File: src/rtl/awb_gain_estimator_pkg.sv
// Shared constants and FSM state type for the gray-world AWB gain estimator.
// Gains are unsigned 4-bit values in units of 1/8.
package awb_pkg;
    localparam int GAIN_W    = 4;
    localparam int GAIN_FRAC = 3;
    localparam logic [GAIN_W-1:0] GAIN_MAX = 4'd15;
    localparam logic [GAIN_W-1:0] GAIN_MIN = 4'd1;

    localparam int PIX_W = 10;
    localparam int B_LSB = 0;
    localparam int G_LSB = 10;
    localparam int R_LSB = 20;

    typedef enum logic [1:0] {IDLE, DIV_R, DIV_B, DONE} awb_state_e;
endpackage

File: src/rtl/awb_gain_estimator_if.sv
// Two-pixel-per-clock RGB stream tapped by the AWB statistics engine.
interface awb_gain_estimator_if;
    logic        input_hsync;
    logic        input_vsync;
    logic        input_den;
    logic [29:0] input_data_even;
    logic [29:0] input_data_odd;

    modport master (output input_hsync, input_vsync, input_den, input_data_even, input_data_odd);
    modport slave  (input  input_hsync, input_vsync, input_den, input_data_even, input_data_odd);
endinterface

File: src/rtl/awb_gain_estimator_div4.sv
// 4-step restoring divider producing a 4-bit quotient; requires num_i < 16*den_i.
// quot_o/done_o present the final quotient during the last iteration cycle.
module awb_div4 #(
    parameter int NUM_W = 35,
    parameter int DEN_W = 32
) (
    input  logic             clock,
    input  logic             reset_n,
    input  logic             start_i,
    input  logic [NUM_W-1:0] num_i,
    input  logic [DEN_W-1:0] den_i,
    output logic [3:0]       quot_o,
    output logic             done_o
);
    localparam int W = DEN_W + 4;

    logic [NUM_W-1:0] rem_q, rem_d;
    logic [DEN_W-1:0] den_q;
    logic [3:0]       quot_q, quot_d;
    logic [1:0]       step_q;
    logic             busy_q;

    logic [1:0]       shamt;
    logic [W-1:0]     den_sh;
    logic [W-1:0]     rem_ext;
    logic             take;

    always_comb begin
        shamt   = ~step_q;
        den_sh  = W'(den_q) << shamt;
        rem_ext = W'(rem_q);
        take    = busy_q && (rem_ext >= den_sh);
        quot_d  = quot_q;
        rem_d   = rem_q;
        if (take) begin
            quot_d[shamt] = 1'b1;
            rem_d         = NUM_W'(rem_ext - den_sh);
        end
    end

    assign quot_o = quot_d;
    assign done_o = busy_q && (step_q == 2'd3);

    always_ff @(posedge clock or negedge reset_n) begin
        if (!reset_n) begin
            rem_q  <= '0;
            den_q  <= '0;
            quot_q <= '0;
            step_q <= '0;
            busy_q <= 1'b0;
        end else if (start_i) begin
            rem_q  <= num_i;
            den_q  <= den_i;
            quot_q <= '0;
            step_q <= '0;
            busy_q <= 1'b1;
        end else if (busy_q) begin
            rem_q  <= rem_d;
            quot_q <= quot_d;
            step_q <= step_q + 2'd1;
            busy_q <= (step_q != 2'd3);
        end
    end
endmodule

File: src/rtl/awb_gain_estimator.sv
// Gray-world AWB statistics: per-frame saturating RGB sums, red/blue gains = 7*G/X at each vsync.
// Optional build macro AWB_SAT_EXCLUDE_EN drops pixels with any channel >= SAT_THRESH from the sums.
module awb_gain_estimator
    import awb_pkg::*;
#(
    parameter int ACC_W      = 32,
    parameter int GREEN_GAIN = 7,
    parameter int INIT_RED   = 10,
    parameter int INIT_BLUE  = 9,
    parameter int SAT_THRESH = 1020
) (
    input  logic              clock,
    input  logic              reset_n,
    awb_gain_estimator_if.slave pix,
    output logic [GAIN_W-1:0] red_gain,
    output logic [GAIN_W-1:0] green_gain,
    output logic [GAIN_W-1:0] blue_gain,
    output logic              gain_valid,
    output logic              overrun
);
    localparam int N_W = ACC_W + GAIN_FRAC;

    function automatic logic [PIX_W-1:0] chan(input logic [3*PIX_W-1:0] px, input int lsb);
        return px[lsb +: PIX_W];
    endfunction

    function automatic logic [PIX_W-1:0] pick(input logic ok, input logic [3*PIX_W-1:0] px, input int lsb);
        return ok ? chan(px, lsb) : '0;
    endfunction

    function automatic logic [ACC_W-1:0] sat_add(input logic [ACC_W-1:0] acc,
                                                 input logic [PIX_W-1:0] a, input logic [PIX_W-1:0] b);
        logic [ACC_W:0] s;
        s = {1'b0, acc} + (ACC_W+1)'(a) + (ACC_W+1)'(b);
        return s[ACC_W] ? '1 : s[ACC_W-1:0];
    endfunction

    // Gain saturates at 15 when X is empty or 7*G/X would not fit in 4 bits.
    function automatic logic bypass(input logic [ACC_W-1:0] den, input logic [N_W-1:0] n);
        return (den == '0) || ({1'b0, n} >= {den, {GAIN_W{1'b0}}});
    endfunction

    function automatic logic [GAIN_W-1:0] gain_fix(input logic byp, input logic [GAIN_W-1:0] q);
        if (byp) return GAIN_MAX;
        return (q < GAIN_MIN) ? GAIN_MIN : q;
    endfunction

    logic ok_e, ok_o;
`ifdef AWB_SAT_EXCLUDE_EN
    function automatic logic pix_ok(input logic [3*PIX_W-1:0] px);
        return (chan(px, R_LSB) < PIX_W'(SAT_THRESH)) && (chan(px, G_LSB) < PIX_W'(SAT_THRESH))
            && (chan(px, B_LSB) < PIX_W'(SAT_THRESH));
    endfunction
    assign ok_e = pix_ok(pix.input_data_even);
    assign ok_o = pix_ok(pix.input_data_odd);
`else
    logic [PIX_W-1:0] unused_sat_thresh;
    assign unused_sat_thresh = PIX_W'(SAT_THRESH);
    assign ok_e = 1'b1;
    assign ok_o = 1'b1;
`endif

    logic unused_hsync;
    assign unused_hsync = pix.input_hsync;

    logic                vsync_q, vs_edge;
    logic                frame_seen_q, frame_seen_d;
    awb_state_e          state_q, state_d;
    logic                started_q, started_d;
    logic [ACC_W-1:0]    sum_r_q, sum_r_d, sum_g_q, sum_g_d, sum_b_q, sum_b_d;
    logic [ACC_W-1:0]    calc_r_q, calc_r_d, calc_b_q, calc_b_d;
    logic [N_W-1:0]      n_q, n_d;
    logic [GAIN_W-1:0]   red_res_q, red_res_d;
    logic [GAIN_W-1:0]   red_gain_q, red_gain_d, blue_gain_q, blue_gain_d;
    logic                gain_valid_q, gain_valid_d;
    logic                overrun_q, overrun_d;

    logic                div_start, div_done;
    logic [ACC_W-1:0]    div_den;
    logic [3:0]          div_quot;

    assign vs_edge = pix.input_vsync & ~vsync_q;

    // The edge cycle clears the sums but its own pixels open the new frame.
    always_comb begin
        sum_r_d = vs_edge ? '0 : sum_r_q;
        sum_g_d = vs_edge ? '0 : sum_g_q;
        sum_b_d = vs_edge ? '0 : sum_b_q;
        if (pix.input_den) begin
            sum_r_d = sat_add(sum_r_d, pick(ok_e, pix.input_data_even, R_LSB), pick(ok_o, pix.input_data_odd, R_LSB));
            sum_g_d = sat_add(sum_g_d, pick(ok_e, pix.input_data_even, G_LSB), pick(ok_o, pix.input_data_odd, G_LSB));
            sum_b_d = sat_add(sum_b_d, pick(ok_e, pix.input_data_even, B_LSB), pick(ok_o, pix.input_data_odd, B_LSB));
        end
    end

    always_comb begin
        frame_seen_d = frame_seen_q;
        state_d      = state_q;
        started_d    = started_q;
        calc_r_d     = calc_r_q;
        calc_b_d     = calc_b_q;
        n_d          = n_q;
        red_res_d    = red_res_q;
        red_gain_d   = red_gain_q;
        blue_gain_d  = blue_gain_q;
        gain_valid_d = 1'b0;
        overrun_d    = overrun_q;
        div_start    = 1'b0;
        div_den      = (state_q == DIV_B) ? calc_b_q : calc_r_q;

        if (vs_edge) begin
            if (!frame_seen_q) begin
                frame_seen_d = 1'b1;
            end else if (state_q == IDLE) begin
                calc_r_d  = sum_r_q;
                calc_b_d  = sum_b_q;
                n_d       = N_W'(sum_g_q) * N_W'(GREEN_GAIN);
                state_d   = DIV_R;
                started_d = 1'b0;
            end else begin
                overrun_d = 1'b1;
            end
        end

        case (state_q)
            DIV_R: begin
                div_start = !started_q;
                started_d = 1'b1;
                if (div_done) begin
                    red_res_d = gain_fix(bypass(calc_r_q, n_q), div_quot);
                    state_d   = DIV_B;
                    started_d = 1'b0;
                end
            end
            DIV_B: begin
                div_start = !started_q;
                started_d = 1'b1;
                if (div_done) begin
                    red_gain_d   = red_res_q;
                    blue_gain_d  = gain_fix(bypass(calc_b_q, n_q), div_quot);
                    gain_valid_d = 1'b1;
                    state_d      = DONE;
                end
            end
            DONE:    state_d = IDLE;
            default: ;
        endcase
    end

    awb_div4 #(.NUM_W(N_W), .DEN_W(ACC_W)) u_div (
        .clock   (clock),
        .reset_n (reset_n),
        .start_i (div_start),
        .num_i   (n_q),
        .den_i   (div_den),
        .quot_o  (div_quot),
        .done_o  (div_done)
    );

    always_ff @(posedge clock or negedge reset_n) begin
        if (!reset_n) begin
            vsync_q      <= 1'b0;
            frame_seen_q <= 1'b0;
            state_q      <= IDLE;
            started_q    <= 1'b0;
            sum_r_q      <= '0;
            sum_g_q      <= '0;
            sum_b_q      <= '0;
            calc_r_q     <= '0;
            calc_b_q     <= '0;
            n_q          <= '0;
            red_res_q    <= '0;
            red_gain_q   <= GAIN_W'(INIT_RED);
            blue_gain_q  <= GAIN_W'(INIT_BLUE);
            gain_valid_q <= 1'b0;
            overrun_q    <= 1'b0;
        end else begin
            vsync_q      <= pix.input_vsync;
            frame_seen_q <= frame_seen_d;
            state_q      <= state_d;
            started_q    <= started_d;
            sum_r_q      <= sum_r_d;
            sum_g_q      <= sum_g_d;
            sum_b_q      <= sum_b_d;
            calc_r_q     <= calc_r_d;
            calc_b_q     <= calc_b_d;
            n_q          <= n_d;
            red_res_q    <= red_res_d;
            red_gain_q   <= red_gain_d;
            blue_gain_q  <= blue_gain_d;
            gain_valid_q <= gain_valid_d;
            overrun_q    <= overrun_d;
        end
    end

    assign red_gain   = red_gain_q;
    assign green_gain = GAIN_W'(GREEN_GAIN);
    assign blue_gain  = blue_gain_q;
    assign gain_valid = gain_valid_q;
    assign overrun    = overrun_q;
endmodule

File: src/flat_wrapper.sv
// flat-port wrapper written by rule: the top's interface ports become plain ports
module awb_gain_estimator_flat import awb_pkg::*;
#(
    parameter int ACC_W      = 32,
    parameter int GREEN_GAIN = 7,
    parameter int INIT_RED   = 10,
    parameter int INIT_BLUE  = 9,
    parameter int SAT_THRESH = 1020
)
  (clock, reset_n, red_gain, green_gain, blue_gain, gain_valid, overrun, pix_input_hsync, pix_input_vsync, pix_input_den, pix_input_data_even, pix_input_data_odd);
  awb_gain_estimator_if pix_i ();
  input  logic clock;
  input  logic reset_n;
  output logic [GAIN_W-1:0] red_gain;
  output logic [GAIN_W-1:0] green_gain;
  output logic [GAIN_W-1:0] blue_gain;
  output logic gain_valid;
  output logic overrun;
  input wire logic [$bits(pix_i.input_hsync)-1:0] pix_input_hsync;
  input wire logic [$bits(pix_i.input_vsync)-1:0] pix_input_vsync;
  input wire logic [$bits(pix_i.input_den)-1:0] pix_input_den;
  input wire logic [$bits(pix_i.input_data_even)-1:0] pix_input_data_even;
  input wire logic [$bits(pix_i.input_data_odd)-1:0] pix_input_data_odd;
  assign pix_i.input_hsync = pix_input_hsync;
  assign pix_i.input_vsync = pix_input_vsync;
  assign pix_i.input_den = pix_input_den;
  assign pix_i.input_data_even = pix_input_data_even;
  assign pix_i.input_data_odd = pix_input_data_odd;
  awb_gain_estimator #(.ACC_W(ACC_W), .GREEN_GAIN(GREEN_GAIN), .INIT_RED(INIT_RED), .INIT_BLUE(INIT_BLUE), .SAT_THRESH(SAT_THRESH)) u_core (.clock(clock), .reset_n(reset_n), .pix(pix_i), .red_gain(red_gain), .green_gain(green_gain), .blue_gain(blue_gain), .gain_valid(gain_valid), .overrun(overrun));
endmodule
File: config.mk
export PLATFORM = asap7
export DESIGN_NAME = awb_gain_estimator_flat
export DESIGN_NICKNAME = d
export VERILOG_FILES = /design/src/rtl/awb_gain_estimator_pkg.sv /design/src/rtl/awb_gain_estimator_if.sv /design/src/rtl/awb_gain_estimator_div4.sv /design/src/rtl/awb_gain_estimator.sv /design/src/flat_wrapper.sv
export SDC_FILE = /design/constraint.sdc
export NUM_CORES = 1
export LEC_CHECK = 0
export BUFFER_PORTS_ARGS = -buffer_cell BUFx2_ASAP7_75t_R
export CAP_MARGIN = 30
export CORE_MARGIN = 2
export CORE_UTILIZATION = 55
export CORNER = BC
export CTS_BUF_LIST = BUFx8_ASAP7_75t_R
export CTS_CLUSTER_SIZE = 14
export DETAILED_ROUTE_END_ITERATION = 10
export GPL_ROUTABILITY_DRIVEN = 0
export PLACE_DENSITY_LB_ADDON = 0.2
export SYNTH_ARGS = -nofsm -noshare
export SYNTH_HDL_FRONTEND = slang
export SYNTH_SLANG_ARGS = --single-unit
File: constraint.sdc
# times in ps, capacitances in fF
create_clock -name clock -period 1964 [get_ports clock]
set_input_delay 392.8 -clock clock [delete_from_list [all_inputs] [get_ports clock]]
set_output_delay 392.8 -clock clock [all_outputs]
set_load 5 [all_outputs]
==> impl_metrics.toml, run 1 <==
[run_status]
status = "finished with violations"
violations = "slew limit"

[power]
leakage_nw = 209
power.density_nw_per_um2 = 6220
ir_drop_mv = 1.99

[logic_synthesis]
synth_seq_cells = 288
synthDistinctLibCells = 45
synthArstFlopShare_pct = 100
synth.cell_area_sq_um = 338
yosysWarnings = 1
avgSynthCellArea_sq_um = 0.137
synthFlopType = "DFFASRHQNx1"
synth-seq-area-share_pct = 32.3
synth_cells = 2474

[floorplanning]
num_io_pins = 79
rows = 91
core_area_sq_um = 608
die-width_um = 28.8
die_area_sq_um = 830
fp.dieH_um = 28.8
start_util_pct = 55.7

[timing]
slew_headroom_pct = -1.60
drv_slew = 12
rsz0062_at_grt = "no"
max_clock_freq_mhz = 1090
finalClockSkew_ps = 4.46
totalNegativeSetupSlack_ps = 0
fin_crit_ps = 915
setup_violations = 0
period_share_pct = 46.6
hold_viol_final = 0
worstMarginPinSlew_ps = 325

[grt]
grt_overflow = 0
grt_pass1_wl_um = 10800
grt_max_degree = 114
grt_pass1_vias = 21600
track_usage_pct = 9.71

[cells_and_area]
n_fill_cell = 3170
fin_area_sq_um = 364
layout_common_cells = "291 x TIEHIx1, 288 x DFFASRHQNx1, 213 x NAND2x1"
drive_above_1_share_pct = 35.4
n_antenna_cell = 0
area_growth_pct = 7.58
finalNetCount = 2894
final_common_cell = "TIEHIx1"
layout.cells.non_filler = 2977

[route]
drc = 0
wl_m3_um = 3450
vias = 23800
wl_m2_um = 2520
ant_nets = 0
post_drt_wl_per_cell_um = 2.29
dr.pass1.iters = 4
viasPerCell = 8.00
drt-initial-drc-count = 593
route.m4.wl_um = 660
wl_um = 6830

[placed_design]
place_inst = 2911
hpwlAfterDp_um = 5140
dpl_cell_area_sq_um = 354
io_buffers = 73

[clocking]
cts_resized = 0
numCtsBuffers = 37
cts_sinks = 288
cts_tree = "built"
hold_buffers = 0
cts_root_buf = "BUFx8"
path_clk_slew_ps = 11
post-cts-setup-buffer-count = 0
clock_path_buffers = 3
htree_num_levels = 2
insertion_delay_ps = 65

[worst_setup_path]
worst-path-max-fanout = 36
worstPathArrival_ps = 962
worstPathRequired_ps = 2011
cp-start-kind = "input pin"
worst_setup_path_end_kind = "flop"
crit_type = "in -> reg"

[worst_hold_path]
hp-class = "reg -> reg"

[run]
cap_violations = 0
-- logic make-up (layout without fill, tap and decap cells) --
group / Yosys count / after routing / share of synthesized area, %
AOI/OAI and AO/OA: 729 / 729 / 24.2
xor gates and xnor gates: 209 / 209 / 9.91
adders and majority gates: 139 / 139 / 6.68
buffers and inverters: 320 / 351 / 5.30
DFF: 288 / 288 / 32.3
other: 2 / 292 / 0.0259
and+or+nand+nor: 787 / 787 / 21.6
-- power breakdown --
part / leakage, nW / switching (mW) / internal, mW
clock network: 8.24 / 0.0837 / 0.121
logic: 168 / 0.731 / 0.880
registers: 32.8 / 0.108 / 0.341
-- path summary, 6_finish.rpt --
kind,startpoint,end,slack [ps],cells after the start
hold / removal,u_core.sum_r_q[4]$_DFF_PN0_,u_core.calc_r_q[4]$_DFFE_PN0P_,39,1
max in group asynchronous,reset_n,u_core.u_div.rem_q[2]$_DFFE_PN0P_,1437,2
hold reg to reg,u_core.sum_r_q[4]$_DFF_PN0_,u_core.calc_r_q[4]$_DFFE_PN0P_,39,1
min in group asynchronous,reset_n,u_core.u_div.rem_q[5]$_DFFE_PN0P_,330,1
setup reg to reg,u_core.vsync_q$_DFF_PN0_,u_core.sum_r_q[31]$_DFF_PN0_,1317,17
setup / recovery,pix_input_vsync,u_core.sum_r_q[31]$_DFF_PN0_,1049,18
-- through the flow --
step	hold slack, ps	power, mW	utilization, %	setup slack, ps
CTS	37.0	2.26	59.9	1060
global placement	38.5	2.03	58.3	1001
floorplan	37.3	1.93	-	1030
global route	39.3	2.34	59.9	1041
finish	38.7	2.26	59.9	1049
detailed placement	38.5	2.05	58.3	993
-- worst max-delay path: stages --
cell and delay (ps):
BUFx2 34, AND2x2 77, NOR2x1 31, FAx1 62, AO211x2 28, FAx1 23
INVx1 13, MAJx2 22, MAJx2 22, OA21x2 18, OR3x1 24, AOI221x1 18
OAI21x1 15, OR5x1 45, OR4x1 39, OR5x1 44, OR3x1 25, AOI21x1 9
-- cells in the mapped netlist (15+ instances only) --
library cell	count	area share (%)
AO22x1	22	0.85
AND4x1	18	0.54
XOR2x2	71	3.4
AO221x1	17	0.73
OR4x1	55	1.7
OA21x2	195	5.9
DFFASRHQNx1	288	32
AND2x2	133	3.4
AOI21x1	55	1.9
NOR2x1	81	2.1
OA22x2	20	0.86
AND3x1	31	0.80
MAJx2	79	3.1
OAI21x1	55	1.9
NAND2x1	213	5.5
OR2x2	76	2.0
FAx1	60	3.6
INVx1	198	2.6
OR3x1	126	3.3
AO21x1	185	4.8
OA211x2	112	3.9
NOR3x1	25	1.2
XNOR2x2	137	6.5
BUFx2	112	2.4
AOI22x1	15	0.65
-- per-layer routing --
metal	global-route usage [%]	vias up	part of all wire, %
M6	0	0	0
M2	23.1	13500	37
M5	2.05	2	2.9
M7	0	-	0
M3	20.1	1337	50
M4	1.95	173	9.7
M1	-	8777	-
-- cell type report --
class,instances,area (sq um),area share [%]
clock inverter,13,0.671,0.184
tap,182,5.31,1.46
sequential,288,109,30.0
timing repair buffer,86,7.00,1.92
tie,292,12.8,3.51
clock buffer,52,9.10,2.50
multi-input combinational,1864,211,58.0
inverter,200,8.79,2.42
-- sequential cells by signal (all words and copies together), names as in the netlist, 2 cells and up --
| signal | cells |
|---|---|
| u_core.n_q | 35 |
| u_core.u_div.rem_q | 35 |
| u_core.calc_b_q | 32 |
| u_core.calc_r_q | 32 |
| u_core.sum_b_q | 32 |
| u_core.sum_g_q | 32 |
| u_core.sum_r_q | 32 |
| u_core.u_div.den_q | 32 |
| u_core.blue_gain | 4 |
| u_core.red_gain | 4 |
| u_core.red_res_q | 4 |
| u_core.u_div.quot_q | 4 |
| u_core.state_q | 2 |
| u_core.u_div.step_q | 2 |
Note: power is estimated with default switching activity, not from simulation.
==> run 2: changes to the inputs <==
clock period = 940 ps   (was 1964 ps; I/O delays follow)
==> run 2 against run 1 <==
Net effect: the run now ends clean; total power is 110% higher; register-to-register slack worse by 950 ps; combinational power is 110% higher; die area stayed put; core utilization is 0.21 points higher; critical path type unchanged; critical endpoint unchanged.
==> impl_metrics.toml, run 2 (synthesis results as in run 1) <==
[run_status]
status = "finished, final reports clean"

[worst_setup_path]
crit_family = "simple AND/OR/NAND/NOR gates"
worstPathRequired_ps = 987
cp_slowest_cell = "FAx1"
worst-path-max-fanout = 20
r2r-start = "u_core.vsync_q$_DFF_PN0_"
slowest_delay_ps = 59
r2r_cells = 18
rrSetupSlack_ps = 365
cp-start-kind = "input pin"
worstPathCellList = "BUFx2 -> AND2x2 -> NOR2x1 -> FAx1 -> AO211x2 -> FAx1 -> INVx1 -> MAJx2 -> MAJx2 -> OA21x2 -> OR3x1 -> AOI221x1 -> OAI21x1 -> OR5x1 -> OR4x1 -> OR5x1 -> OR3x1 -> AOI21x1"
worstPathBufferInverterCount = 2
worstPathArrival_ps = 720
crit_type = "in -> reg"
worst_setup_path_end_kind = "flop"
reg2reg_to = "u_core.sum_r_q[31]$_DFF_PN0_"

[power]
power.density_nw_per_um2 = 13000
ir_drop_mv = 4.75
leakage_nw = 210

[placed_design]
hpwlAfterDp_um = 5250
io_buffers = 73
dpl_cell_area_sq_um = 355

[timing]
period_share_pct = 71.6
rsz0062_at_grt = "no"
slew_headroom_pct = 31.6
drv_slew = 0
setup_violations = 0
hold_viol_final = 0
totalNegativeSetupSlack_ps = 0
worstMarginPinSlew_ps = 219
fin_crit_ps = 673
finalClockSkew_ps = 4.30
max_clock_freq_mhz = 1480

[floorplanning]
die-width_um = 28.8
start_util_pct = 55.7
num_io_pins = 79
fp.dieH_um = 28.8
die_area_sq_um = 830
core_area_sq_um = 608
rows = 91

[cells_and_area]
layout_common_cells = "291 x TIEHIx1, 288 x DFFASRHQNx1, 213 x NAND2x1"
n_fill_cell = 3195
area_growth_pct = 7.96
finalNetCount = 2903
drive_above_1_share_pct = 35.6
top_regs = "u_core.n_q (35), u_core.u_div.rem_q (35)"
final_common_cell = "TIEHIx1"
fin_area_sq_um = 365
n_antenna_cell = 0

[clocking]
cts_sinks = 288
cts_tree = "built"
insertion_delay_ps = 65
numCtsBuffers = 38
hold_buffers = 0
cts_root_buf = "BUFx8"
clock_path_buffers = 3
htree_num_levels = 2
cts_resized = 0
path_clk_slew_ps = 12
post-cts-setup-buffer-count = 0

[grt]
grt_overflow = 0
grt_pass1_vias = 22000
grt_max_degree = 102
grt_pass1_wl_um = 10900
track_usage_pct = 9.84

[route]
viasPerCell = 8.04
vias = 24000
dr.pass1.iters = 4
drt-initial-drc-count = 556
post_drt_wl_per_cell_um = 2.33
wl_um = 6950
ant_nets = 0
drc = 0

[worst_hold_path]
whs_path_depth = 1
hp-class = "reg -> reg"
min_from = "u_core.sum_r_q[7]$_DFF_PN0_"
holdPathEnd = "u_core.calc_r_q[7]$_DFFE_PN0P_"

[run]
cap_violations = 0
## run 2: where the power goes
part	switching, mW	total, mW	internal [mW]
sequential	0.231	0.942	0.711
clock	0.176	0.438	0.262
combinational	1.53	3.37	1.84
## run 2: cell type report
cell class                      count  area [sq um]  share of cell area, %
Multi-Input combinational cell   1864           211                   57.8
Sequential cell                   288           109                   29.9
Tie cell                          292          12.8                   3.50
Clock buffer                       54          9.45                   2.59
Inverter                          200          8.79                   2.41
Timing Repair Buffer               94          7.87                   2.16
Tap cell                          182          5.31                   1.45
Clock inverter                     15         0.729                  0.200
## run 2: worst max-delay path by stage
| stage | startpoint | cells after the start | endpoint |
|---|---|---|---|
| global placement | pix_input_vsync | 18 | u_core.sum_r_q[31]$_DFF_PN0_ |
| global route | pix_input_vsync | 18 | u_core.sum_r_q[31]$_DFF_PN0_ |
| floorplan | pix_input_vsync | 22 | u_core.sum_r_q[31]$_DFF_PN0_ |
| CTS | pix_input_vsync | 18 | u_core.sum_r_q[31]$_DFF_PN0_ |
| finish | pix_input_vsync | 18 | u_core.sum_r_q[31]$_DFF_PN0_ |
| detailed placement | pix_input_vsync | 18 | u_core.sum_r_q[31]$_DFF_PN0_ |
## run 2: per-layer routing
metal	wire length (um)	up-vias	track usage, %	part of all wire (%)
M7	0	-	0	0
M6	5	0	0	0.072
M5	185	2	2.06	2.7
M4	630	166	1.83	9.1
M3	3560	1334	21.1	51
M2	2570	13700	22.7	37
M1	-	8796	-	-
## run 2: per-stage QoR
stage	util [%]	hold WS (ps)	power (mW)	setup WS (ps)	std cells
finish	60.1	39.3	4.75	267	2989
global route	60.1	40.6	4.91	262	2989
CTS	60.1	39.3	4.74	282	2988
detailed placement	58.4	38.7	4.30	213	2919
global placement	58.3	38.7	4.26	223	2917
floorplan	-	37.3	4.03	211	2764
==> run 3: changes to the inputs <==
ABC_AREA = 1   (was default)
clock period = 570 ps   (was 940 ps; I/O delays follow)
==> run 3 against run 2 <==
Net effect: critical path depth shrank 3; clock power up 56%; sequential cell count is the same; synthesized cell count increased by 19%; combinational power rose by 52%.
==> impl_metrics.toml, run 3 <==
[run_status]
status = "finished, final reports clean"

[clocking]
cts_resized = 0
hold_buffers = 0
cts_root_buf = "BUFx8"
path_clk_slew_ps = 12
clock_path_buffers = 3
cts_sinks = 288
htree_num_levels = 2
post-cts-setup-buffer-count = 0
cts_tree = "built"
numCtsBuffers = 37
insertion_delay_ps = 66

[cells_and_area]
n_fill_cell = 3558
final_common_cell = "INVx1"
area_growth_pct = 7.53
ff_latch_area_sq_um = 109
layout_common_cells = "444 x INVx1, 344 x NOR2x1, 291 x TIEHIx1"
multi_input_area_sq_um = 229
top_regs = "u_core.n_q (35), u_core.u_div.rem_q (35)"
finalNetCount = 3397
drive_above_1_share_pct = 19.2
n_antenna_cell = 0

[route]
drc = 0
ant_nets = 0
wl_m3_um = 3940
viasPerCell = 7.42
vias = 26200
wl_m2_um = 2990
route.m4.wl_um = 823
drt-initial-drc-count = 551
post_drt_wl_per_cell_um = 2.24
wl_um = 7910
dr.pass1.iters = 4

[power]
p_comb_share_pct = 73.3
clock_power_share_pct = 9.7
leakage_nw = 217
power_frac_seq_pct = 17.0
p_sw_share_pct = 49.7
finalPower_mw = 7.00
switchingPower_mw = 3.48
power.density_nw_per_um2 = 17700
ir_drop_mv = 8.05
p_int_mw = 3.52

[timing]
setup_violations = 0
fin_crit_ps = 473
drv_slew = 0
max_clock_freq_mhz = 2110
rsz0062_at_grt = "no"
totalNegativeSetupSlack_ps = 0
slew_headroom_pct = 14.3
hold_viol_final = 0
finalClockSkew_ps = 5.15
period_share_pct = 83.0
worstMarginPinSlew_ps = 274

[grt]
grt_pass1_wl_um = 12500
grt_overflow = 0
grt_max_degree = 96
grt_pass1_vias = 24100
track_usage_pct = 10.6

[floorplanning]
core_area_sq_um = 661
num_io_pins = 79
rows = 95
start_util_pct = 55.6
die_area_sq_um = 891
fp.dieH_um = 29.9
die-width_um = 29.9

[worst_setup_path]
worstPathArrival_ps = 523
worst_setup_path_end_kind = "flop"
worst-path-max-fanout = 35
crit_type = "reg -> reg"
worstPathRequired_ps = 619
cp-start-kind = "flop"

[logic_synthesis]
yosys-top-cells-area = "DFFASRHQNx1 30%, NOR2x1 8.2%, AOI21x1 6.9%"
avgSynthCellArea_sq_um = 0.125
synthArstFlopShare_pct = 100
synth_top_area_share_pct = 29.7
yosysMostFrequentCell = "INVx1"
synthDistinctLibCells = 50
synthFlopType = "DFFASRHQNx1"
synth_cells = 2952
yosysWarnings = 1
synth-seq-area-share_pct = 29.7
synth_seq_cells = 288
synth_top_area_cell = "DFFASRHQNx1"
synth.cell_area_sq_um = 368
ys_top_cells_by_count = "441 x INVx1, 345 x NOR2x1, 288 x DFFASRHQNx1, 288 x NAND2x1, 257 x AO21x1"

[placed_design]
hpwlAfterDp_um = 6210
io_buffers = 73

[run]
cap_violations = 0

[worst_hold_path]
hp-class = "reg -> reg"
-- run 3: layout make-up --
| class | count | area share (%) |
|---|---|---|
| Inverter | 449 | 5.03 |
| Multi-Input combinational cell | 2107 | 57.9 |
| Sequential cell | 288 | 27.6 |
| Timing Repair Buffer | 97 | 2.10 |
| Tap cell | 238 | 1.76 |
| Clock buffer | 47 | 2.08 |
| Clock inverter | 18 | 0.273 |
| Tie cell | 292 | 3.23 |
-- run 3: power by group through the flow --
stage                     combinational [mW]  sequential (mW)  clock [mW]
final                                   5.13             1.19       0.682
after global routing                    5.34             1.20       0.714
after CTS                               5.11             1.19       0.686
after detailed placement                5.10             1.20           0
after global placement                  5.05             1.20           0
after floorplan                         4.70             1.15           0
-- run 3: per-stage QoR --
| step | utilization, % | setup WS (ps) | cells | hold WS [ps] | area (sq um) |
|---|---|---|---|---|---|
| 2_1_floorplan | - | 3.54 | 3242 | 35.9 | 381 |
| 3_3_place_gp | 58.4 | 65.9 | 3470 | 37.7 | 386 |
| 3_5_place_dp | 58.4 | 61.6 | 3470 | 37.1 | 386 |
| 4_1_cts | 59.8 | 105 | 3535 | 38.1 | 395 |
| 5_1_grt | 59.8 | 80.8 | 3536 | 39.0 | 395 |
| 6_report | 59.8 | 96.8 | 3536 | 37.7 | 395 |
-- run 3: worst paths after layout --
| path | startpoint | endpoint | slack (ps) | cells past startpoint |
|---|---|---|---|---|
| setup reg to reg | u_core.u_div.step_q[0]$_DFFE_PN0P_ | u_core.u_div.rem_q[3]$_DFFE_PN0P_ | 97 | 15 |
| hold reg to reg | u_core.overrun$_DFFE_PN0P_ | u_core.overrun$_DFFE_PN0P_ | 38 | 1 |
| max in group asynchronous | reset_n | u_core.red_gain[1]$_DFFE_PN1P_ | 360 | 2 |
| min in group asynchronous | reset_n | u_core.sum_g_q[11]$_DFF_PN0_ | 46 | 1 |
| hold / removal | u_core.overrun$_DFFE_PN0P_ | u_core.overrun$_DFFE_PN0P_ | 38 | 1 |
| setup / recovery | u_core.u_div.step_q[0]$_DFFE_PN0P_ | u_core.u_div.rem_q[3]$_DFFE_PN0P_ | 97 | 15 |
-- run 3: cell families (layout without fill, tap and decap cells) --
kind of cell,count (synthesis),in the layout,share of synthesized area [%]
buffers and inverters,555,611,8.04
other,2,292,0.0238
XOR/XNOR,149,149,6.50
AND/OR/NAND/NOR,1028,1028,26.0
flip-flops,288,288,29.7
adder cells (fa/ha/maj),82,82,4.12
AO/OA/AOI/OAI,848,848,25.6
-- run 3: worst max-delay path: stages, from the launching register on --
cell and delay (ps):
DFFASRHQNx1 71, BUFx3 48, NAND2x1 35, AOI21x1 18, NOR2x1 14, NAND2x1 10, NAND2x1 17, NOR2x1 18
NAND2x1 22, NOR2x2 15, NAND2x2 14, NOR3x1 13, OAI21x1 33, NAND2x2 21, INVx3 39, AO221x2 32
-- run 3: metal layers --
metal	global-route usage (%)	vias up	share of wire, %
M7	0	-	0
M6	0	0	0
M5	1.50	0	2.0
M4	2.26	127	10
M3	21.8	1450	50
M2	25.8	14800	38
M1	-	9881	-
